File: config.mk
export PLATFORM = ihp-sg13g2
export DESIGN_NAME = mem_access_unit
export DESIGN_NICKNAME = d
export VERILOG_FILES = /design/src/rtl/mem_pkg.sv /design/src/rtl/mem_access_unit.sv
export SDC_FILE = /design/constraint.sdc
export NUM_CORES = 1
export LEC_CHECK = 0
export BUFFER_PORTS_ARGS = -buffer_cell sg13g2_buf_2
export CAP_MARGIN = 30
export CORE_ASPECT_RATIO = 1.1
export CORE_MARGIN = 20
export CORE_UTILIZATION = 35
export DETAILED_ROUTE_END_ITERATION = 10
export PLACE_DENSITY_LB_ADDON = 0.3
export SYNTH_ARGS = -nofsm -noshare
export SYNTH_HDL_FRONTEND = slang
export SYNTH_SLANG_ARGS = --single-unit
File: constraint.sdc
create_clock -name clk -period 2 [get_ports clk]
set_input_delay 0.2 -clock clk [delete_from_list [all_inputs] [get_ports clk]]
set_output_delay 0.2 -clock clk [all_outputs]
set_load 0.05 [all_outputs]
File: src/rtl/mem_pkg.sv
// ----------------------------------------------------------------------------
// mem_pkg
// Shared definitions for the main-memory access unit: default widths,
// request op codes and the controller state encoding.
// ----------------------------------------------------------------------------
package mem_pkg;

    localparam int DEF_ADDR_W = 10;
    localparam int DEF_DATA_W = 16;
    localparam int DEF_LEN_W  = 11;

    localparam logic [1:0] OP_LOAD  = 2'b00;
    localparam logic [1:0] OP_STORE = 2'b01;
    localparam logic [1:0] OP_COPY  = 2'b10;
    localparam logic [1:0] OP_RSVD  = 2'b11;

    typedef enum logic [2:0] {
        IDLE    = 3'd0,
        LD_RD   = 3'd1,
        LD_WAIT = 3'd2,
        ST_WR   = 3'd3,
        CP_RD   = 3'd4,
        CP_WAIT = 3'd5,
        CP_WR   = 3'd6,
        DONE    = 3'd7
    } state_e;

endpackage

File: src/rtl/mem_access_unit.sv
// ----------------------------------------------------------------------------
// mem_access_unit
// Initiator for the 1024x16 main memory. Accepts load / store / block-copy
// requests over a valid/ready handshake, drives the memory ports, captures
// read data under the memory's one-cycle registered read latency and returns
// one response per request.
//
// State table:
//   state   | meaning
//   IDLE    | req_ready high, waiting for a request
//   LD_RD   | load: read strobe on addr
//   LD_WAIT | load: memory returns data, captured at end of cycle
//   ST_WR   | store: write strobe on addr with wdata
//   CP_RD   | copy: read strobe on src+i
//   CP_WAIT | copy: memory returns word i, captured at end of cycle
//   CP_WR   | copy: write word i to dst+i, then i++
//   DONE    | one-cycle response pulse
//
// Ports:
//   clk, reset          clock, synchronous active-high reset
//   req_*               request handshake and payload
//   resp_*              one-cycle response (rdata held until next response)
//   busy                high whenever not IDLE
//   mem_*               memory address/data/strobes and read data return
//
// Every output is a flop loaded from the decode of the next state, so each
// strobe/address is valid for exactly the cycle spent in its state.
// ----------------------------------------------------------------------------
module mem_access_unit
    import mem_pkg::*;
#(
    parameter int ADDR_W = DEF_ADDR_W,
    parameter int DATA_W = DEF_DATA_W,
    parameter int LEN_W  = DEF_LEN_W
) (
    input  logic              clk,
    input  logic              reset,
    input  logic              req_valid,
    output logic              req_ready,
    input  logic [1:0]        req_op,
    input  logic [ADDR_W-1:0] req_addr,
    input  logic [ADDR_W-1:0] req_dst,
    input  logic [LEN_W-1:0]  req_len,
    input  logic [DATA_W-1:0] req_wdata,
    output logic              resp_valid,
    output logic [DATA_W-1:0] resp_rdata,
    output logic              resp_error,
    output logic              busy,
    output logic [ADDR_W-1:0] mem_address,
    output logic [DATA_W-1:0] mem_data_out,
    output logic              mem_write_enable,
    output logic              mem_read_enable,
    input  logic [DATA_W-1:0] mem_data_in
);

    state_e            state, state_n;
    logic [1:0]        op_q, op_n;
    logic [ADDR_W-1:0] src_q, src_n;
    logic [ADDR_W-1:0] dst_q, dst_n;
    logic [LEN_W-1:0]  len_q, len_n;
    logic [LEN_W-1:0]  cnt_q, cnt_n;
    logic [DATA_W-1:0] wdata_q, wdata_n;
    logic [DATA_W-1:0] word_q, word_n;

    logic              take;
    logic              ready_n;
    logic              busy_n;
    logic              re_n;
    logic              we_n;
    logic [ADDR_W-1:0] addr_n;
    logic [DATA_W-1:0] dout_n;
    logic              resp_valid_n;
    logic [DATA_W-1:0] resp_rdata_n;
    logic              resp_error_n;

    // req_ready is low for the first cycle out of reset, so no handshake can
    // land on that edge even though the state is already IDLE.
    assign take = (state == IDLE) && req_valid && req_ready;

    always_comb begin
        state_n = state;
        op_n    = op_q;
        src_n   = src_q;
        dst_n   = dst_q;
        len_n   = len_q;
        cnt_n   = cnt_q;
        wdata_n = wdata_q;
        word_n  = word_q;

        case (state)
            IDLE: begin
                if (take) begin
                    op_n    = req_op;
                    src_n   = req_addr;
                    dst_n   = req_dst;
                    len_n   = req_len;
                    wdata_n = req_wdata;
                    cnt_n   = '0;
                    // A zero-length copy reports no stale word from an
                    // earlier request.
                    word_n  = '0;
                    case (req_op)
                        OP_LOAD:  state_n = LD_RD;
                        OP_STORE: state_n = ST_WR;
                        OP_COPY:  state_n = (req_len == '0) ? DONE : CP_RD;
                        default:  state_n = DONE;
                    endcase
                end
            end
            LD_RD: begin
                state_n = LD_WAIT;
            end
            LD_WAIT: begin
                word_n  = mem_data_in;
                state_n = DONE;
            end
            ST_WR: begin
                state_n = DONE;
            end
            CP_RD: begin
                state_n = CP_WAIT;
            end
            CP_WAIT: begin
                word_n  = mem_data_in;
                state_n = CP_WR;
            end
            CP_WR: begin
                cnt_n   = cnt_q + LEN_W'(1);
                state_n = (cnt_n == len_q) ? DONE : CP_RD;
            end
            DONE: begin
                state_n = IDLE;
            end
            default: begin
                state_n = IDLE;
            end
        endcase
    end

    // Output decode of the state about to be entered.
    always_comb begin
        ready_n      = (state_n == IDLE);
        busy_n       = (state_n != IDLE);
        re_n         = (state_n == LD_RD) || (state_n == CP_RD);
        we_n         = (state_n == ST_WR) || (state_n == CP_WR);
        addr_n       = '0;
        dout_n       = '0;
        resp_valid_n = (state_n == DONE);
        resp_rdata_n = resp_rdata;
        resp_error_n = 1'b0;

        case (state_n)
            LD_RD:   addr_n = src_n;
            ST_WR:   addr_n = src_n;
            CP_RD:   addr_n = src_n + ADDR_W'(cnt_n);
            CP_WR:   addr_n = dst_n + ADDR_W'(cnt_n);
            default: addr_n = '0;
        endcase

        case (state_n)
            ST_WR:   dout_n = wdata_n;
            CP_WR:   dout_n = word_n;
            default: dout_n = '0;
        endcase

        if (state_n == DONE) begin
            resp_error_n = (op_n == OP_RSVD);
            if ((op_n == OP_LOAD) || (op_n == OP_COPY)) begin
                resp_rdata_n = word_n;
            end else begin
                resp_rdata_n = '0;
            end
        end
    end

    always_ff @(posedge clk) begin
        if (reset) begin
            state            <= IDLE;
            op_q             <= OP_LOAD;
            src_q            <= '0;
            dst_q            <= '0;
            len_q            <= '0;
            cnt_q            <= '0;
            wdata_q          <= '0;
            word_q           <= '0;
            req_ready        <= 1'b0;
            busy             <= 1'b0;
            resp_valid       <= 1'b0;
            resp_rdata       <= '0;
            resp_error       <= 1'b0;
            mem_address      <= '0;
            mem_data_out     <= '0;
            mem_write_enable <= 1'b0;
            mem_read_enable  <= 1'b0;
        end else begin
            state            <= state_n;
            op_q             <= op_n;
            src_q            <= src_n;
            dst_q            <= dst_n;
            len_q            <= len_n;
            cnt_q            <= cnt_n;
            wdata_q          <= wdata_n;
            word_q           <= word_n;
            req_ready        <= ready_n;
            busy             <= busy_n;
            resp_valid       <= resp_valid_n;
            resp_rdata       <= resp_rdata_n;
            resp_error       <= resp_error_n;
            mem_address      <= addr_n;
            mem_data_out     <= dout_n;
            mem_write_enable <= we_n;
            mem_read_enable  <= re_n;
        end
    end

endmodule

==> out/results.md <==
## Place
- 20.4 mm — Detailed Place HPWL
- 1039 — Placed Cells incl. Taps
- 0.0145 mm^2 — total placed instance area
- 115 — input/output buffers
- 0.525 — RePlAce Congestion

## Logic synthesis
- simple AND/OR/NAND/NOR gates — combinational family with the most area after synthesis
- 19.6% — Simple-Gate Fraction of Synth Area
- 13.0% — compound-gate portion of the synthesized area
- 6.41% — post-synthesis mux area share
- sg13g2_dfrbpq_1 — most used flip-flop cell after synthesis
- sg13g2_dfrbpq_1 (53%), sg13g2_nand2_1 (5.4%), sg13g2_mux2_1 (4.8%), sg13g2_nor2_1 (4.3%), sg13g2_a22oi_1 (4.2%) — top post-synthesis cells by area
- 53.0% — sequential area share after synthesis
- 687 — number of instances in the synthesized netlist
- 3.46% — fraction of synthesized cell area in xor and xnor cells
- 1 — warning count from the yosys run
- sg13g2_dfrbpq_1 — cell type with the largest total area after synthesis
- 53.0% — portion of synthesized cell area occupied by the leading cell type
- 127 — #FFs+latches synth
- 0.0117 mm^2 — Post-Syn Area
- 17.1 um^2 — mean cell area of the mapped netlist
- 36 — count of unique library cells instantiated by Yosys

## Worst setup path
- and4_2, xnor2_1, nand4_1, nor3_2, and4_1, nor2_2, mux2_1, a221oi_1, o21ai_1, a21o_2, mux2_1, o21ai_1 — Critical Path, Cell by Cell
- flop — element type at the critical path end
- flop — sort of element at the start of the critical path
- 4 — biggest fanout along the worst timing path
- 2.24 ns — worst endpoint required time
- 2.36 ns — data arrival time of the critical path
- sg13g2_and4_1 — cell type of the slowest stage on the worst timing path
- flop to flop — kind of critical path
- 0.24 ns — delay contributed by the slowest stage of the critical path

## CTS
- 49 — number of buffers created by CTS
- sg13g2_buf_8 — Root Driver
- 3 — clock tree buffer depth
- 0.03 ns — register clock-pin slew on the reported worst setup and hold paths
- 127 — TritonCTS sink count
- 0.37 ns — clock insertion delay at the later pin of the skew report
- 5 — number of H-tree branching levels
- done — clock tree from TritonCTS

## Route
- 14.5 mm — wl on Metal2
- 5741 — count of vias placed by the detailed router
- 25.7 mm — routed wire length
- 23.1 um — post-detailed-route wirelength per cell
- 649 um — amount of wire on Metal4 after detailed routing
- 0 — DRC viols
- 4 — 1st-pass router iterations
- 5.16 — Vias per Instance
- 316 — drt first-iter violations
- 0 — Post-DRT Antenna Nets
- 10.6 mm — Metal3 Routed Length

## Die
- 35.7% — initial cell density of the core
- 50 — Cell Rows
- 0.0329 mm^2 — core outline area
- 0 — tap cell count
- 0.0498 mm^2 — Die Area
- 232 um — Die Ht
- 215 um — Die Width
- 116 — number of placed I/O pins

## Power and ir drop
- 6.98 mW — internal power component
- 22.6% — switching share of power
- 20.2% — combinational share of power
- 1130 nW — Pleak
- 553 mW/mm^2 — total power per unit cell area
- 42.9% — part of the total power dissipated in sequential elements
- 0.00859 V — Peak supply drop
- 2.04 mW — switching component of the power
- 36.8% — fraction of power consumed by the clock network

## Layout
- 0 — count of antenna diodes in the layout
- 0.0163 mm^2 — final instance area
- 1180 — # nets final
- 38.7% — Layout Area Growth over Synthesis
- 1112 — final std cells w/o fill
- 19.4% — fraction of layout instances using a drive strength above 1

## Timing
- 78.0% — worst max-slew margin expressed relative to the limit
- 0.471 GHz — fmax
- 0.0187 ns — worst hold slack
- 106% — final worst-path cycle share
- 7 — final-report setup violation count
- 2.12 ns — final critical-path required period
- 0 — number of pins exceeding their max-slew limit in the final report
- -0.122 ns — least setup slack across all paths after layout
- 0.552 ns — transition time at the pin with the least slew margin
- 0.00678 ns — final worst clock skew
- 1 — pins over their fanout limit
- 0 — number of failing hold endpoints at the final stage
- true — RSZ-0062 raised after global routing

## Outcome
- fanout limit, setup timing — violations in the final reports
- finished, violations left — status

## Global routing
- 17 — pin count of the biggest net entering global routing
- 0 — global route total overflow
- 7.05% — gr usage total
- 5949 — via count of the first global-routing pass
- 39.7 mm — first-pass GRT wire length
- 0 — initial antenna violation count

## Worst hold path
- input pin to flop — type of the tightest min-delay check

## Run
- 0 — Maximum Capacitance Violations

[sequential cells by signal, summed over array words and instances (netlist names)]
register	count
state	3
req_ready	1
mem_read_enable	1
wdata_q	16
mem_data_out	16
src_q	10
busy	1
resp_valid	1
cnt_q	11
mem_address	10
resp_rdata	16
word_q	16
dst_q	10
resp_error	1
op_q	2
mem_write_enable	1
len_q	11
[path summary, 6_finish.rpt]
| kind | startpoint | endpoint | slack (ns) | cells past startpoint |
|---|---|---|---|---|
| min reg2reg | resp_rdata[2] | resp_rdata[2] | 0.28 | 2 |
| max reg2reg | cnt_q[3] | mem_address[9] | -0.12 | 12 |
| max | cnt_q[3] | mem_address[9] | -0.12 | 12 |
| min | req_dst[9] | dst_q[9] | 0.02 | 3 |
[worst max-delay path: cells and delay by family, from the launching register on]
family,cells,cell delay (ns)
AOI/OAI and AO/OA,4,0.58
DFF,1,0.17
xor gates and xnor gates,1,0.11
and+or+nand+nor,5,0.83
muxes,2,0.28
[kinds of logic (layout without fill, tap and decap cells)]
| kind of cell | Yosys count | after routing |
|---|---|---|
| xor gates and xnor gates | 28 | 28 |
| muxes | 36 | 36 |
| AOI/OAI and AO/OA | 153 | 153 |
| buffers and inverters | 67 | 366 |
| DFF | 127 | 127 |
| other | 1 | 127 |
| and+or+nand+nor | 275 | 275 |
[layout make-up]
| type | count | area [um^2] |
|---|---|---|
| clock buffers | 50 | 1510 |
| inverters | 17 | 92.5 |
| flip-flops and latches | 127 | 6220 |
| multi-input cells | 492 | 5040 |
| repair buffers | 298 | 2500 |
| clock inverters | 1 | 5.44 |
| tie cells | 127 | 922 |
| fillers | 1937 | 16600 |
[layout by cell type (no fill, tap or decap), types with 7 or more instances in the layout]
master,count
sg13g2_nor2b_1,38
sg13g2_mux2_1,31
sg13g2_buf_2,137
sg13g2_nand2_1,86
sg13g2_buf_8,37
sg13g2_nor3_1,12
sg13g2_a22oi_1,46
sg13g2_tiehi,127
sg13g2_dfrbpq_1,126
sg13g2_nor2_1,67
sg13g2_inv_1,18
sg13g2_buf_16,16
sg13g2_nand3_1,11
sg13g2_and2_1,12
sg13g2_nand2b_1,7
sg13g2_xor2_1,14
sg13g2_buf_1,155
sg13g2_o21ai_1,47
sg13g2_xnor2_1,14
sg13g2_a21oi_1,46
sg13g2_nand4_1,8
[per-stage QoR]
step                total power, mW  TNS (ns)  util [%]  setup WS (ns)
finish                         9.02    -0.583      49.5         -0.122
global route                   9.41     -2.66      49.5         -0.286
CTS                            9.05    -0.968      49.1         -0.121
detailed placement             5.63     -2.92      44.1         -0.178
global placement               5.63     -2.77      44.1         -0.158
floorplan                      5.05    -0.355         -         -0.151
[power groups by stage]
stage                     Combinational [mW]  Sequential (mW)  Clock (mW)
after floorplan                         1.06             3.99           0
after global placement                  1.73             3.90           0
after detailed placement                1.73             3.90           0
after CTS                               1.80             3.87        3.37
after global routing                    2.01             3.89        3.51
final                                   1.82             3.87        3.32
[repair_timing]
| item | 4_1_cts | 5_1_grt |
|---|---|---|
| gates resized for setup | 10 | 15 |
| pin swaps | 13 | 14 |
| setup buffers | 17 | 9 |
| hold buffers | 0 | 1 |
| hold endpoints to repair | 0 | 1 |
| setup endpoints to repair | 28 | 39 |
[synthesized netlist by cell type, types with 12 or more instances]
master / instances
sg13g2_nor3_1: 12
sg13g2_xnor2_1: 14
sg13g2_nand2_1: 87
sg13g2_and2_1: 14
sg13g2_dfrbpq_1: 127
sg13g2_buf_1: 37
sg13g2_a21oi_1: 48
sg13g2_inv_1: 17
sg13g2_xor2_1: 14
sg13g2_a22oi_1: 46
sg13g2_mux2_1: 31
sg13g2_nor2b_1: 39
sg13g2_o21ai_1: 47
sg13g2_nor2_1: 70
[metal layers]
| metal | part of all wire (%) | track usage, % |
|---|---|---|
| Metal2 | 56 | 18.3 |
| Metal4 | 2.5 | 0.0874 |
| Metal5 | 0 | 0 |
| Metal3 | 41 | 10.6 |
(Power assumes the default switching activity.)
